===== src/rtl/fft_frame_ctrl_pkg.sv =====
// Shared types and widths for the FFT frame sequencer.
//   TOTAL_STAGE : width of the stage address bus (max log2 frame length)
//   CPLX_WIDTH  : width of one complex sample, {real, imag}
//   cplx_t      : packed complex sample payload
//   state_t     : frame sequencer states (2-bit encoding)
package fft_frame_ctrl_pkg;

  localparam int unsigned TOTAL_STAGE = 10;
  localparam int unsigned REAL_W      = 16;
  localparam int unsigned IMGN_W      = 16;
  localparam int unsigned CPLX_WIDTH  = REAL_W + IMGN_W;

  typedef struct packed {
    logic [REAL_W-1:0] re;
    logic [IMGN_W-1:0] im;
  } cplx_t;

  typedef enum logic [1:0] {
    ST_IDLE  = 2'd0,
    ST_LOAD  = 2'd1,
    ST_DRAIN = 2'd2,
    ST_DONE  = 2'd3
  } state_t;

endpackage


===== src/rtl/fft_frame_ctrl_lat_cnt.sv =====
// Loadable down-counter tracking a fixed pipeline latency.
//   i_clk     : clock
//   i_rst     : synchronous active-high reset
//   i_load    : load LAT-1 (first cycle after load counts as one)
//   o_zero_c  : combinational flag, counter is at zero
// Counts down by one per cycle until zero, then holds.
module fft_lat_cnt #(
  parameter int unsigned LAT = 14
) (
  input  logic i_clk,
  input  logic i_rst,
  input  logic i_load,
  output logic o_zero_c
);

  localparam int unsigned CW = (LAT > 1) ? $clog2(LAT) : 1;

  logic [CW-1:0] r_cnt;

  always_ff @(posedge i_clk) begin
    if (i_rst) begin
      r_cnt <= '0;
    end else if (i_load) begin
      r_cnt <= CW'(LAT - 1);
    end else if (r_cnt != '0) begin
      r_cnt <= r_cnt - CW'(1);
    end
  end

  assign o_zero_c = (r_cnt == '0);

endmodule


===== src/rtl/fft_frame_ctrl.sv =====
// Frame sequencer at the head of the FFT stage pipeline.
// Accepts N = 2**FFT_STG samples per frame over valid/ready, tags each with a
// sequential stage address, then waits PIPE_LAT cycles for the stage chain to
// drain and pulses odone.
//   iclk/irst          : clock, synchronous active-high reset
//   istart             : frame request, honoured only in IDLE
//   idata/ivalid       : input sample and valid
//   oready             : sample accepted this cycle when ivalid is high
//   oaddr/odata/oen    : registered sample, its stage address, and enable
//   obusy              : high in LOAD and DRAIN
//   odone              : one-cycle pulse when the frame has drained
//   oerr               : sticky protocol error, cleared only by irst
// Build option: FFT_FRAME_STALL_EN allows ivalid gaps inside a frame; when
// undefined, a gap after the first accepted sample aborts the frame and sets oerr.
module fft_frame_ctrl
  import fft_frame_ctrl_pkg::*;
#(
  parameter int unsigned FFT_STG  = 7,
  parameter int unsigned PIPE_LAT = 14
) (
  input  logic                   iclk,
  input  logic                   irst,
  input  logic                   istart,
  input  logic [CPLX_WIDTH-1:0]  idata,
  input  logic                   ivalid,
  output logic                   oready,
  output logic [TOTAL_STAGE-1:0] oaddr,
  output logic [CPLX_WIDTH-1:0]  odata,
  output logic                   oen,
  output logic                   obusy,
  output logic                   odone,
  output logic                   oerr
);

  localparam int unsigned CNT_W    = FFT_STG;
  localparam int unsigned LAST_IDX = (1 << FFT_STG) - 1;

  state_t                 r_state, w_state_nxt;
  logic [CNT_W-1:0]       r_cnt, w_cnt_nxt;
  logic                   r_ready, w_ready_nxt;
  logic [TOTAL_STAGE-1:0] r_addr, w_addr_nxt;
  cplx_t                  r_data, w_data_nxt;
  logic                   r_en, w_en_nxt;
  logic                   r_busy, w_busy_nxt;
  logic                   r_done, w_done_nxt;
  logic                   r_err, w_err_nxt;
  logic                   w_acc;
  logic                   w_lat_load;
  logic                   w_lat_zero;

  assign w_acc = ivalid & r_ready;

  // Drain tracker, armed on the edge that accepts the last sample.
  fft_lat_cnt #(
    .LAT (PIPE_LAT)
  ) u_lat_cnt (
    .i_clk    (iclk),
    .i_rst    (irst),
    .i_load   (w_lat_load),
    .o_zero_c (w_lat_zero)
  );

  // State and output registers.
  always_ff @(posedge iclk) begin
    if (irst) begin
      r_state <= ST_IDLE;
      r_cnt   <= '0;
      r_ready <= 1'b0;
      r_addr  <= '0;
      r_data  <= '0;
      r_en    <= 1'b0;
      r_busy  <= 1'b0;
      r_done  <= 1'b0;
      r_err   <= 1'b0;
    end else begin
      r_state <= w_state_nxt;
      r_cnt   <= w_cnt_nxt;
      r_ready <= w_ready_nxt;
      r_addr  <= w_addr_nxt;
      r_data  <= w_data_nxt;
      r_en    <= w_en_nxt;
      r_busy  <= w_busy_nxt;
      r_done  <= w_done_nxt;
      r_err   <= w_err_nxt;
    end
  end

  // Next state and next registered outputs.
  always_comb begin
    w_state_nxt = r_state;
    w_cnt_nxt   = r_cnt;
    w_ready_nxt = r_ready;
    w_addr_nxt  = r_addr;
    w_data_nxt  = r_data;
    w_en_nxt    = 1'b0;
    w_done_nxt  = 1'b0;
    w_err_nxt   = r_err;
    w_lat_load  = 1'b0;

    case (r_state)
      ST_IDLE: begin
        if (istart) begin
          w_state_nxt = ST_LOAD;
          w_ready_nxt = 1'b1;
          w_cnt_nxt   = '0;
        end
      end
      ST_LOAD: begin
        if (w_acc) begin
          w_en_nxt   = 1'b1;
          w_data_nxt = cplx_t'(idata);
          w_addr_nxt = TOTAL_STAGE'(r_cnt);
          if (r_cnt == CNT_W'(LAST_IDX)) begin
            w_state_nxt = ST_DRAIN;
            w_ready_nxt = 1'b0;
            w_cnt_nxt   = '0;
            w_lat_load  = 1'b1;
          end else begin
            w_cnt_nxt = r_cnt + CNT_W'(1);
          end
        end
`ifndef FFT_FRAME_STALL_EN
        // Non-zero count means the frame has started; a gap now is fatal.
        else if (!ivalid && (r_cnt != '0)) begin
          w_err_nxt   = 1'b1;
          w_state_nxt = ST_IDLE;
          w_ready_nxt = 1'b0;
          w_cnt_nxt   = '0;
        end
`endif
      end
      ST_DRAIN: begin
        if (w_lat_zero) begin
          w_state_nxt = ST_DONE;
          w_done_nxt  = 1'b1;
        end
      end
      ST_DONE: begin
        w_state_nxt = ST_IDLE;
      end
      default: begin
        w_state_nxt = ST_IDLE;
      end
    endcase

    w_busy_nxt = (w_state_nxt == ST_LOAD) | (w_state_nxt == ST_DRAIN);
  end

  assign oready = r_ready;
  assign oaddr  = r_addr;
  assign odata  = r_data;
  assign oen    = r_en;
  assign obusy  = r_busy;
  assign odone  = r_done;
  assign oerr   = r_err;

endmodule


===== config.mk =====
export PLATFORM = ihp-sg13g2
export DESIGN_NAME = fft_frame_ctrl
export DESIGN_NICKNAME = d
export VERILOG_FILES = /design/src/rtl/fft_frame_ctrl_pkg.sv /design/src/rtl/fft_frame_ctrl_lat_cnt.sv /design/src/rtl/fft_frame_ctrl.sv
export SDC_FILE = /design/constraint.sdc
export NUM_CORES = 1
export LEC_CHECK = 0
export BUFFER_PORTS_ARGS = -buffer_cell sg13g2_buf_2
export CAP_MARGIN = 20
export CELL_PAD_IN_SITES_DETAIL_PLACEMENT = 1
export CELL_PAD_IN_SITES_GLOBAL_PLACEMENT = 2
export CORE_MARGIN = 30
export CORE_UTILIZATION = 33
export DETAILED_ROUTE_END_ITERATION = 16
export PLACE_DENSITY_LB_ADDON = 0.1
export SLEW_MARGIN = 0
export SYNTH_ARGS = -nofsm -noshare
export SYNTH_HDL_FRONTEND = slang
export SYNTH_HIERARCHICAL = 1
export SYNTH_SLANG_ARGS = --single-unit

===== constraint.sdc =====
create_clock -name iclk -period 1.27 [get_ports iclk]
set_input_delay 0.254 -clock iclk [delete_from_list [all_inputs] [get_ports iclk]]
set_output_delay 0.254 -clock iclk [all_outputs]
set_load 0.01 [all_outputs]

# Word-level counts from Yosys, hierarchy flattened
# Cells that the tools add are included.
[totals]
regBits = 57
inputBits = 36
output_inout_bits = 47
wordCells = 66
[classes]
add_sub_neg = 2
eq_ne = 9
n_mux = 23
n_bitwise = 5
n_reduce_logical = 15
[op_table]
columns = ["operator", "count"]
rows = [
  ["7-bit 2-to-1 mux", 4],
  ["7-bit case mux with 2 select lines", 1],
  ["2-bit 2-to-1 mux", 5],
  ["1-bit 2-to-1 mux", 9],
  ["4-bit 2-to-1 mux", 2],
  ["2-bit case mux with 4 select lines", 1],
  ["7-bit by 1-bit adder with 7-bit output, second input constant", 1],
  ["7-bit == test, second input constant", 1],
  ["7-bit nonzero test", 1],
  ["2-bit == test, second input constant", 3],
  ["3-bit != test, second input constant", 2],
  ["3-bit AND reduction", 2],
  ["2-bit OR reduction", 3],
  ["2-bit by 1-bit == test with 1-bit output, second input constant", 2],
  ["4-bit logical NOT", 1],
  ["4-bit AND reduction", 1],
  ["2-bit nonzero test", 2],
  ["4-bit nonzero test", 1],
  ["4-bit by 1-bit subtractor with 4-bit output, second input constant", 1],
  ["1-bit inverter", 3],
  ["2-bit logical NOT", 1],
  ["2-bit != test, second input constant", 1],
  ["1-bit case mux with 2 select lines", 1],
  ["2-bit AND reduction", 1],
  ["other kinds (4)", 4],
]

# Longest topological paths before layout
# Gate-level depths: netlist of run 1.
[depth]
depth_word = 7
mapped_depth = 7
mapped_depth_nobuf = 6

# Cells and area by module
# The synthesis of run 1 kept the hierarchy.
[modules_own_cells]
columns = ["mod", "instances", "cells_per_inst", "area_per_inst_um2", "seq_area_each_um2"]
rows = [
  ["fft_frame_ctrl", 1, 256, 4338.2, 2596.4],
  ["fft_lat_cnt", 1, 21, 341.1, 196.0],
]

# Worst setup path after synthesis of run 1
# No wires, ideal clock.
[synth_path]
path_type = "register -> register"
from = "register r_cnt[0] (netlist name)"
to = "register r_busy, in the netlist obusy"
setup_time_ps = 122
arrival_ps = 954
t_required_ps = 1148
slack_ps = 195
stages_incl_launch_ff = 7
path_buffers = 1
synth_period_minus_slack_ps = 1075
cell_sequence = "dfrbpq_1 -> and3_1 -> buf_8 -> and4_1 -> a21oi_2 -> nor3_2 -> mux2_1"
[synth_rtl]
columns = ["element", "line", "rtl"]
rows = [
  ["to (signal assigned)", "fft_frame_ctrl.sv:82", "r_busy <= w_busy_nxt;"],
  ["to (decl)", "fft_frame_ctrl.sv:44", "logic r_busy, w_busy_nxt;"],
]

# Worst setup path after layout of run 1
[layout_path]
from = "register r_state[0]"
to = "register r_data, in the netlist odata[10]"
[layout_between]
elab_chain_len = 2
[layout_lines]
columns = ["element", "line", "rtl"]
rows = [
  ["from (decl)", "fft_frame_ctrl.sv:38", "state_t r_state, w_state_nxt;"],
  ["from (signal assigned)", "fft_frame_ctrl.sv:76", "r_state <= w_state_nxt;"],
  ["2-bit by 1-bit == test with 1-bit output", "fft_frame_ctrl.sv:100", "case (r_state)"],
  ["2-bit AND reduction (no source line)", "n/a", ""],
  ["to (signal assigned)", "fft_frame_ctrl.sv:80", "r_data <= w_data_nxt;"],
  ["to (decl)", "fft_frame_ctrl.sv:42", "cplx_t r_data, w_data_nxt;"],
]
# Every way passes these cells.
# A chain may end at the register's enable or synchronous reset.

==> impl_metrics.csv, run 1 <==
group,metric,value,unit
power,comb_power_share,4.6,%
logic_synthesis,yosys.cell_count.top_type,"sg13g2_nand2_1",
setup_path,crit_path_end,"odata[10]",
die,die_width,179,um
logic_synthesis,number_of_register_bits_inferred_by_synthesis,57,
sta,max_fanout_violation_count,1,
sta,max_frequency,0.868,GHz
power,power.density,659,nW/um^2
setup_path,regToRegSetupSlack,0.12,ns
sta,final.min_clock_period,1.15,ns
final_layout,num-nets-final,482,
sta,holdWs,0.0913,ns
logic_synthesis,netlist-cell-type-count,31,
power,leakage,460,nW
setup_path,rr_worst_depth,6,
final_layout,share_of_cells_above_drive_strength_1,23.7,%
die,num_tap_cells,0,
clock_tree,cts_setup_buffers,0,
logic_synthesis,syn-mean-instance-area,16.9,um^2
clock_tree,ctsRootBufferMaster,"sg13g2_buf_4",
setup_path,timing.critical_path.required,1.47,ns
status,status,"complete, but fails checks",
routing,drtIter0Drc,62,
placed_design,dp_hpwl,9.05,mm
logic_synthesis,ys_warn_count,4,
logic_synthesis,synth_top_area_share,59.7,%
clock_tree,clock_insertion_delay_at_the_later_pin_of_the_skew_report,0.33,ns
power,power.share.sequential,59.3,%
routing,drt-total-wl,11.2,mm
die,start_util,33.7,%
sta,final_min_period_over_clock_period,90.7,%
placed_design,dp_slack,0.110,ns
sta,finalHoldViolations,0,
placed_design,gpl.final_weighted_congestion,0.507,
routing,antenna_violating_nets_post_route,0,
die,die_height,179,um
routing,route.detailed.vias_per_inst,4.96,
final_layout,fin_cells,451,
logic_synthesis,synthesis.area,4680,um^2
grt,grtUsageTotal,4.90,%
grt,grt-ovfl-total,0,
status,failed_checks,"max-fanout violations",
setup_path,critical_path_peak_fanout,8,
sta,fin_skew,0.00232,ns
power,power_report.internal_total,0.00351,W
grt,first_global_vias,2525,
power,vdd.ir_drop.worst,11400,uV
grt,grt_max_degree,17,
logic_synthesis,synth.cells.most_frequent,"sg13g2_nand2_1, sg13g2_dfrbpq_1, sg13g2_a21oi_1, sg13g2_buf_1, sg13g2_nor2_1",
placed_design,portBuffers,79,
final_layout,antenna_cells,0,
clock_tree,cts.reportedPaths.clkPinSlew,0.03,ns
power,switchingPower,0.000665,W
clock_tree,cts_max_path_buffers,2,
placed_design,numPlacedInstances,427,
setup_path,critical_path.reg2reg.startpoint,"r_state[0]",
routing,num_vias,2237,
routing,drc_errors,0,
die,io_pins,83,
setup_path,timing.setup.critical_path_class,"register to register",
die,core_area,13900,um^2
sta,final_slew_viol_count,0,
logic_synthesis,ys_seq_area_share,59.7,%
logic_synthesis,synth.largest_area_cell,"sg13g2_dfrbpq_1",
clock_tree,htree_levels,4,
sta,tightestPinTransition,0.191,ns
final_layout,syn2layout_area_growth,35.4,%
routing,router_iterations_before_antenna_repair,4,
setup_path,cp-startpoint,"r_state[0]",
min_path,holdCritPathClass,"primary input to register",
setup_path,cp.arrival,1.36,ns
setup_path,critical_path.startpoint_type,"register",
setup_path,critPathCaptureType,"register",
sta,setup_viol_count_final,0,
power,swShare,15.9,%
sta,finalWorstSetupSlack,0.118,ns
clock_tree,cts_tree,"done",
run,max-cap-violations,0,
power,power.clock.fraction,36.1,%
logic_synthesis,synth_cells,277,
sta,grt_setup_unrepaired,"no",
routing,detail_route.wl_per_cell,24.9,um
logic_synthesis,synth_flop_cell,"sg13g2_dfrbpq_1",
die,fp.dieArea,32100,um^2
clock_tree,cts_buffers,17,
grt,grt_antenna_before_repair,0,
grt,grt_pass1_wl,16.9,mm
power,design_power_total,0.00418,W
sta,timing.max_slew.rel_slack,92.4,%
die,rows,31,
sta,totalNegativeSetupSlack,0,ns
setup_path,worst_r2r_dst,"odata[10]",
logic_synthesis,biggest_area_contributors_in_the_synthesized_netlist,"sg13g2_dfrbpq_1, sg13g2_nand2_1, sg13g2_a21oi_1, sg13g2_buf_1, sg13g2_nor2_1",
clock_tree,numClockSinks,57,
[what timing repair did]
item / 4_1_cts / 5_1_grt
endpoints found under the setup margin: 0 / 2
hold buffers: 0 / 0
resized for setup: 0 / 1
[layer usage]
layer | up-vias | wire [um] | GRT usage [%]
Metal5 | - | 0 | 0
Metal4 | 0 | 33 | 0
Metal3 | 6 | 4950 | 7.76
Metal2 | 984 | 6230 | 12.4
Metal1 | 1247 | - | -
[stage by stage]
step | cell area, um^2 | util (%)
2_1_floorplan | 5090 | -
3_3_place_gp | 5910 | 42.5
3_5_place_dp | 5910 | 42.5
4_1_cts | 6340 | 45.6
5_1_grt | 6340 | 45.6
6_report | 6340 | 45.6
[worst min path at each step]
| stage | start | to | cells past startpoint |
|---|---|---|---|
| final | idata[31] | odata[31] | 3 |
| after global routing | idata[28] | odata[28] | 3 |
| after CTS | idata[25] | odata[25] | 3 |
| after detailed placement | oerr | oerr | 2 |
| after global placement | oerr | oerr | 2 |
| after floorplan | u_lat_cnt/r_cnt[0] | u_lat_cnt/r_cnt[0] | 1 |
[worst max-delay path, cell delays in order, from the launching register on]
cell and delay [ns]:
sg13g2_dfrbpq_1 0.21, sg13g2_nor2b_2 0.15, sg13g2_nand3_1 0.15, sg13g2_buf_1 0.19, sg13g2_buf_1 0.18, sg13g2_nand2_1 0.07
sg13g2_a21oi_1 0.07
[logic make-up after synthesis]
family / share of synthesized area, %
xor+xnor: 0.310
flops: 59.7
simple gates: 22.3
other cells: 0.465
compound gates: 12.3
buf+inv: 4.50
mux: 0.388
[flip-flops by register name (all words and copies together), names as in the netlist]
name             cells
odata               32
obusy                1
r_cnt                7
u_lat_cnt/r_cnt      4
oen                  1
odone                1
oaddr                7
oready               1
oerr                 1
r_state              2
[area by class of cell]
class                           count  area [um^2]
Clock buffer                       17          392
Timing Repair Buffer              114         1010
Tie cell                           60          435
Multi-Input combinational cell    193         1650
Fill cell                        1001         7560
Inverter                            3         16.3
Sequential cell                    57         2790
Clock inverter                      7         38.1
[power groups by stage]
| stage | registers (W) | clock network [W] | logic [W] |
|---|---|---|---|
| after CTS | 0.00248 | 0.00155 | 0.000194 |
| after floorplan | 0.00251 | 0 | 0.0000950 |
| after global placement | 0.00250 | 0 | 0.000192 |
| after global routing | 0.00248 | 0.00163 | 0.000218 |
| final | 0.00248 | 0.00151 | 0.000192 |
| after detailed placement | 0.00250 | 0 | 0.000193 |
[placed cells by master (no fill, tap or decap), types with 2 or more instances in the layout]
| master | instances |
|---|---|
| sg13g2_buf_4 | 3 |
| sg13g2_nand3b_1 | 2 |
| sg13g2_and2_1 | 3 |
| sg13g2_buf_2 | 83 |
| sg13g2_a21oi_1 | 49 |
| sg13g2_and3_1 | 2 |
| sg13g2_o21ai_1 | 7 |
| sg13g2_nand3_1 | 2 |
| sg13g2_dfrbpq_1 | 57 |
| sg13g2_buf_1 | 28 |
| sg13g2_tiehi | 57 |
| sg13g2_a221oi_1 | 3 |
| sg13g2_nand4_1 | 2 |
| sg13g2_nor2b_1 | 3 |
| sg13g2_nor2_1 | 15 |
| sg13g2_nor3_1 | 9 |
| sg13g2_buf_8 | 17 |
| sg13g2_nand2_1 | 83 |
| sg13g2_inv_1 | 10 |
| sg13g2_nand2b_1 | 2 |
| sg13g2_nor2b_2 | 2 |
| sg13g2_tielo | 3 |
(Power assumes the default switching activity.)
==> inputs of run 2 (changes only) <==
--- a/config.mk
+++ b/config.mk
@@ -16,5 +16,4 @@
 export SLEW_MARGIN = 0
 export SYNTH_ARGS = -nofsm -noshare
 export SYNTH_HDL_FRONTEND = slang
-export SYNTH_HIERARCHICAL = 1
 export SYNTH_SLANG_ARGS = --single-unit
==> impl_metrics.csv, run 2 <==
group,metric,value,unit
logic_synthesis,synth.cells.most_frequent,"sg13g2_nand2_1, sg13g2_dfrbpq_1, sg13g2_a21oi_1, sg13g2_buf_1, sg13g2_inv_1",
power,power.clock.fraction,36.2,%
status,failed_checks,"max-fanout violations",
grt,metal4_usage,0,%
routing,route.detailed.vias_per_inst,4.84,
min_path,holdCritPathClass,"primary input to register",
sta,final_slew_viol_count,0,
setup_path,timing.setup.critical_path_class,"register to register",
run,max-cap-violations,0,
sta,setup_viol_count_final,0,
routing,num_vias,2183,
routing,drc_errors,0,
routing,drt-total-wl,11.0,mm
routing,router_iterations_before_antenna_repair,2,
logic_synthesis,ys_warn_count,1,
placed_design,gpl.final_weighted_congestion,0.495,
die,num_tap_cells,0,
final_layout,fin_area,6380,um^2
clock_tree,numClockSinks,57,
grt,grtUsageTotal,4.83,%
logic_synthesis,synth_flop_cell,"sg13g2_dfrbpq_1",
final_layout,fillers,984,
power,power_report.internal_total,0.00350,W
die,rows,31,
power,swShare,15.7,%
logic_synthesis,biggest_area_contributors_in_the_synthesized_netlist,"sg13g2_dfrbpq_1, sg13g2_nand2_1, sg13g2_a21oi_1, sg13g2_buf_1, sg13g2_a221oi_1",
die,die_height,179,um
final_layout,final_core_util,45.9,%
sta,timing.max_slew.rel_slack,88.2,%
sta,grt_setup_unrepaired,"no",
die,core_area,13900,um^2
setup_path,worstPathCellList,"nor2b_1 -> nand2_2 -> buf_2 -> buf_1 -> nand2_1 -> a21oi_1",
sta,finalHoldViolations,0,
min_path,holdPathStages,3,
sta,fin_skew,0.00439,ns
final_layout,area_of_combinational_cells_with_multiple_inputs,1650,um^2
logic_synthesis,synth.largest_area_cell,"sg13g2_dfrbpq_1",
final_layout,final_cell_mix,"sg13g2_nand2_1, sg13g2_buf_2, sg13g2_dfrbpq_1, sg13g2_tiehi, sg13g2_a21oi_1",
power,power.density,651,nW/um^2
routing,drtIter0Drc,73,
setup_path,slowest_stage_cell_cp,"sg13g2_dfrbpq_1",
logic_synthesis,syn-mean-instance-area,16.7,um^2
sta,max_frequency,0.875,GHz
routing,wirelength_metal2,6.31,mm
grt,grt_max_degree,17,
sta,final_min_period_over_clock_period,89.9,%
power,power.share.sequential,59.5,%
clock_tree,htree_levels,4,
placed_design,dp_hpwl,8.86,mm
placed_design,portBuffers,79,
setup_path,worst_r2r_dst,"oaddr[0]",
sta,totalNegativeSetupSlack,0,ns
routing,wl_metal3,4.70,mm
grt,grt_pass1_wl,16.8,mm
die,fp.dieArea,32000,um^2
final_layout,share_of_cells_above_drive_strength_1,24.2,%
placed_design,placed_area,5940,um^2
clock_tree,cts_tree,"done",
logic_synthesis,netlist-cell-type-count,28,
setup_path,critical_path_peak_fanout,8,
clock_tree,cts_buffers,17,
sta,final.min_clock_period,1.14,ns
routing,antenna_violating_nets_post_route,0,
logic_synthesis,yosys.cell_count.top_type,"sg13g2_nand2_1",
setup_path,slowest_delay,0.24,ns
clock_tree,ctsRootBufferMaster,"sg13g2_buf_4",
power,design_power_total,0.00415,W
sta,tightestPinTransition,0.296,ns
power,comb_power_share,4.3,%
grt,grtUsagemetal2,12.4,%
grt,first_global_vias,2515,
min_path,worst_hold_startpoint,"idata[3]",
setup_path,critical_path.startpoint_type,"register",
routing,metal4RoutedLength,11,um
setup_path,timing.critical_path.required,1.47,ns
setup_path,critical_path.reg2reg.startpoint,"r_state[0]",
setup_path,critPathCaptureType,"register",
status,status,"complete, but fails checks",
die,io_pins,83,
power,switchingPower,0.000654,W
setup_path,regToRegSetupSlack,0.13,ns
final_layout,syn2layout_area_growth,36.7,%
clock_tree,cts.reportedPaths.clkPinSlew,0.03,ns
logic_synthesis,synthesis.area,4660,um^2
logic_synthesis,number_of_register_bits_inferred_by_synthesis,57,
logic_synthesis,synth_top_area_share,59.9,%
setup_path,rr_worst_depth,6,
sta,max_fanout_violation_count,1,
min_path,min_delay_worst_endpoint,"odata[3]",
grt,grt-ovfl-total,0,
logic_synthesis,ys_seq_area_share,59.9,%
clock_tree,holdBufCountCts,0,
grt,grt_antenna_before_repair,0,
die,die_width,179,um
routing,detail_route.wl_per_cell,24.4,um
clock_tree,clock_insertion_delay_at_the_later_pin_of_the_skew_report,0.33,ns
power,leakage,460,nW
die,start_util,33.6,%
final_layout,antenna_cells,0,
final_layout,largest_register_ff_count,32,
clock_tree,cts_max_path_buffers,2,
logic_synthesis,synth_cells,279,
grt,top_usage_layer,"Metal2",
grt,grt_use_metal3,7.41,%
final_layout,final-seq-area,2790,um^2
final_layout,num-nets-final,482,
power,vdd.ir_drop.worst,8650,uV
setup_path,cp.arrival,1.35,ns
run 2: changes by cell type in the layout (fill, tap and decap cells not counted), sizes merged, moves of 3 or more:
cell and delta:
nor2 -10, inv +8, buf -5, nor3 -5, a221oi +3, or2 +3
run 2: how the worst max path moves through the flow:
stage,end,cells past startpoint,start
final,oaddr[0],6,r_state[0]
after CTS,oaddr[0],6,r_state[0]
after global placement,odata[11],6,r_state[0]
after floorplan,r_cnt[5],5,r_cnt[4]
after global routing,oaddr[0],6,r_state[0]
after detailed placement,odata[8],8,ivalid
run 2: what timing repair did:
action                                  in CTS  in global routing
gates resized for setup                      0                  1
setup buffers                                0                  0
endpoints found under the setup margin       0                 21
run 2: cells by family (layout without fill, tap and decap cells):
logic type / after synthesis / after routing / synth area share (%)
and+or+nand+nor: 123 / 123 / 21.5
AOI/OAI and AO/OA: 67 / 67 / 13.8
DFF: 57 / 57 / 59.9
buffers and inverters: 30 / 144 / 4.51
other: 2 / 60 / 0.311
run 2: power groups by stage:
stage                     combinational, W  clock [W]  sequential [W]
after CTS                         0.000181    0.00155         0.00247
final                             0.000180    0.00150         0.00247
after global routing              0.000205    0.00163         0.00247
after detailed placement          0.000180          0         0.00249
after global placement            0.000179          0         0.00249
after floorplan                  0.0000863          0         0.00250
run 2: stage by stage:
stage,hold WS (ns),std cells,setup WS [ns]
final,0.0915,451,0.128
after global routing,0.0636,451,0.0184
after CTS,0.0817,451,0.0512
after detailed placement,0.289,427,0.0630
after global placement,0.285,427,0.0745
after floorplan,0.292,337,0.275
run 2: area by class of cell:
type                    count  share of cell area, %
flip-flops and latches     57                   43.8
multi-input cells         190                   25.9
repair buffers            109                   15.8
tie cells                  60                   6.83
clock buffers              17                   6.15
inverters                  11                  0.939
clock inverters             7                  0.598
run 2: worst max-delay path: cells and delay by family (launching register included):
family	cells	cell delay, ns
compound gates	1	0.06
buf+inv	2	0.29
flops	1	0.24
simple gates	3	0.43
run 2: metal layers:
| layer | up-vias | part of all wire (%) |
|---|---|---|
| Metal5 | - | 0 |
| Metal4 | 0 | 0.10 |
| Metal3 | 6 | 43 |
| Metal2 | 921 | 57 |
| Metal1 | 1256 | - |
==> inputs of run 3 (changes only) <==
--- a/config.mk
+++ b/config.mk
@@ -11,6 +11,7 @@
 export CELL_PAD_IN_SITES_GLOBAL_PLACEMENT = 2
 export CORE_MARGIN = 30
 export CORE_UTILIZATION = 33
+export CTS_CLUSTER_SIZE = 8
 export DETAILED_ROUTE_END_ITERATION = 16
 export PLACE_DENSITY_LB_ADDON = 0.1
 export SLEW_MARGIN = 0
==> constraint.sdc (replaced) <==
create_clock -name iclk -period 1.2 [get_ports iclk]
set_input_delay 0.24 -clock iclk [delete_from_list [all_inputs] [get_ports iclk]]
set_output_delay 0.24 -clock iclk [all_outputs]
set_load 0.01 [all_outputs]
==> impl_metrics.csv, run 3 (synthesis gave the netlist of run 2 again) <==
group,metric,value,unit
clock_tree,numClockSinks,57,
routing,router_iterations_before_antenna_repair,4,
routing,wl_metal3,4.76,mm
setup_path,critPathCaptureType,"register",
routing,metal4RoutedLength,39,um
placed_design,placed_area,5990,um^2
setup_path,critical_path.top_delay_family,"simple AND/OR/NAND/NOR gates",
min_path,min_delay_worst_endpoint,"odata[23]",
grt,grt_pass1_wl,17.3,mm
run,max-cap-violations,0,
routing,wirelength_metal2,6.61,mm
grt,grt_max_degree,17,
status,status,"complete, but fails checks",
die,fp.dieArea,32000,um^2
routing,detail_route.wl_per_cell,25.1,um
routing,num_vias,2256,
die,die_height,179,um
setup_path,cp.arrival,1.28,ns
sta,final_min_period_over_clock_period,91.2,%
power,vdd.ir_drop.worst,12300,uV
power,comb_power_share,4.5,%
setup_path,critical_path.startpoint_type,"register",
clock_tree,cts.reportedPaths.clkPinSlew,0.03,ns
sta,grt_setup_unrepaired,"no",
final_layout,largest_register_ff_count,32,
power,swShare,16.0,%
sta,max_fanout_violation_count,1,
sta,timing.max_slew.rel_slack,88.3,%
sta,tightestPinTransition,0.294,ns
grt,grt_use_metal3,7.49,%
power,leakage,457,nW
sta,setup_viol_count_final,0,
grt,grt-ovfl-total,0,
final_layout,final_cell_mix,"sg13g2_buf_2, sg13g2_nand2_1, sg13g2_dfrbpq_1, sg13g2_tiehi, sg13g2_a21oi_1",
setup_path,critical_path.reg2reg.startpoint,"r_cnt[5]",
clock_tree,clock_insertion_delay_at_the_later_pin_of_the_skew_report,0.33,ns
grt,metal4_usage,0,%
setup_path,slowest_stage_cell_cp,"sg13g2_or4_1",
final_layout,fillers,989,
setup_path,critical_path_peak_fanout,4,
routing,drt-total-wl,11.4,mm
final_layout,area_of_combinational_cells_with_multiple_inputs,1650,um^2
setup_path,rr_worst_depth,5,
clock_tree,ctsRootBufferMaster,"sg13g2_buf_4",
sta,finalHoldViolations,0,
final_layout,antenna_cells,0,
final_layout,num-nets-final,486,
grt,top_usage_layer,"Metal2",
grt,grtUsageTotal,5.02,%
die,start_util,33.6,%
grt,grt_antenna_before_repair,0,
clock_tree,htree_levels,4,
sta,final_slew_viol_count,0,
routing,route.detailed.vias_per_inst,4.96,
power,power.density,686,nW/um^2
sta,totalNegativeSetupSlack,0,ns
grt,first_global_vias,2556,
sta,max_frequency,0.914,GHz
min_path,holdCritPathClass,"primary input to register",
routing,drtIter0Drc,62,
setup_path,timing.critical_path.depth,5,
setup_path,worst_r2r_dst,"r_cnt[3]",
final_layout,fin_area,6440,um^2
placed_design,portBuffers,79,
die,rows,31,
sta,final.min_clock_period,1.09,ns
die,die_width,179,um
placed_design,dp_hpwl,9.23,mm
power,switchingPower,0.000707,W
clock_tree,holdBufCountCts,0,
die,num_tap_cells,0,
setup_path,timing.critical_path.required,1.39,ns
placed_design,gpl.final_weighted_congestion,0.499,
clock_tree,cts_tree,"done",
die,io_pins,83,
final_layout,final-seq-area,2790,um^2
power,power.share.sequential,59.2,%
min_path,worst_hold_startpoint,"idata[23]",
die,core_area,13900,um^2
clock_tree,cts_max_path_buffers,2,
routing,drc_errors,0,
status,failed_checks,"max-fanout violations",
clock_tree,cts_buffers,17,
power,power_report.internal_total,0.00371,W
setup_path,regToRegSetupSlack,0.11,ns
final_layout,share_of_cells_above_drive_strength_1,24.8,%
grt,grtUsagemetal2,13.2,%
power,power.clock.fraction,36.3,%
setup_path,worstPathCellList,"or4_1 -> nor4_2 -> o21ai_1 -> buf_1 -> a221oi_1",
setup_path,critical_path.n_buffers_inverters,1,
min_path,holdPathStages,3,
sta,fin_skew,0.00347,ns
final_layout,layout.cells.most_common,"sg13g2_buf_2",
setup_path,slowest_delay,0.21,ns
routing,antenna_violating_nets_post_route,0,
final_layout,syn2layout_area_growth,38.0,%
setup_path,cp-startpoint,"r_cnt[5]",
setup_path,timing.setup.critical_path_class,"register to register",
-- run 3: changes by cell type in the layout (fill, tap and decap cells not counted) --
cell            delta
sg13g2_buf_1       +1
sg13g2_buf_2       +2
sg13g2_buf_4       -1
sg13g2_buf_8       +2
sg13g2_nor2b_1     -1
sg13g2_nor2b_2     +1
-- run 3: power by group through the flow --
| stage | clock [W] | sequential [W] | combinational [W] |
|---|---|---|---|
| 2_1_floorplan | 0 | 0.00264 | 0.0000914 |
| 3_3_place_gp | 0 | 0.00264 | 0.000193 |
| 3_5_place_dp | 0 | 0.00264 | 0.000195 |
| 4_1_cts | 0.00165 | 0.00261 | 0.000197 |
| 5_1_grt | 0.00173 | 0.00262 | 0.000225 |
| 6_report | 0.00160 | 0.00261 | 0.000199 |
-- run 3: per-layer routing --
layer / vias to the layer above / part of all wire, %
Metal5: - / 0
Metal4: 0 / 0.34
Metal3: 9 / 42
Metal2: 976 / 58
Metal1: 1271 / -
-- run 3: worst register-to-register path: cells and delay by family, from the launching register on --
family | cells | stage delay (ns)
simple gates | 2 | 0.35
compound gates | 2 | 0.28
flops | 1 | 0.20
buf+inv | 1 | 0.12
-- run 3: final cells by class --
type                    instances  share of cell area [%]
clock buffers                  17                    6.09
inverters                      11                   0.930
tie cells                      60                    6.76
clock inverters                 7                   0.592
repair buffers                113                    16.5
multi-input cells             190                    25.7
flip-flops and latches         57                    43.4
-- run 3: worst max path at each step --
| stage | endpoint | slack, ns |
|---|---|---|
| after global routing | r_cnt[1] | 0.02 |
| final | r_cnt[3] | 0.11 |
| after detailed placement | odata[12] | 0.04 |
| after floorplan | r_cnt[5] | 0.21 |
| after global placement | r_cnt[1] | 0.07 |
| after CTS | r_cnt[1] | 0.05 |
-- run 3: per-stage QoR --
stage	std cells	worst slack (ns)	hold WS, ns	total power [W]	util, %
after CTS	454	0.0475	0.0664	0.00446	46.2
final	455	0.106	0.0780	0.00442	46.3
after detailed placement	430	0.0383	0.290	0.00284	43.1
after floorplan	337	0.205	0.292	0.00273	-
after global routing	455	0.0229	0.0545	0.00457	46.3
after global placement	430	0.0665	0.285	0.00283	43.1
-- run 3: repair_timing --
action                                  4_1_cts  5_1_grt
gates cloned                                  0        0
gates resized for setup                       1        2
setup buffers                                 0        1
endpoints found under the setup margin        1       28
pin swaps                                     0        1
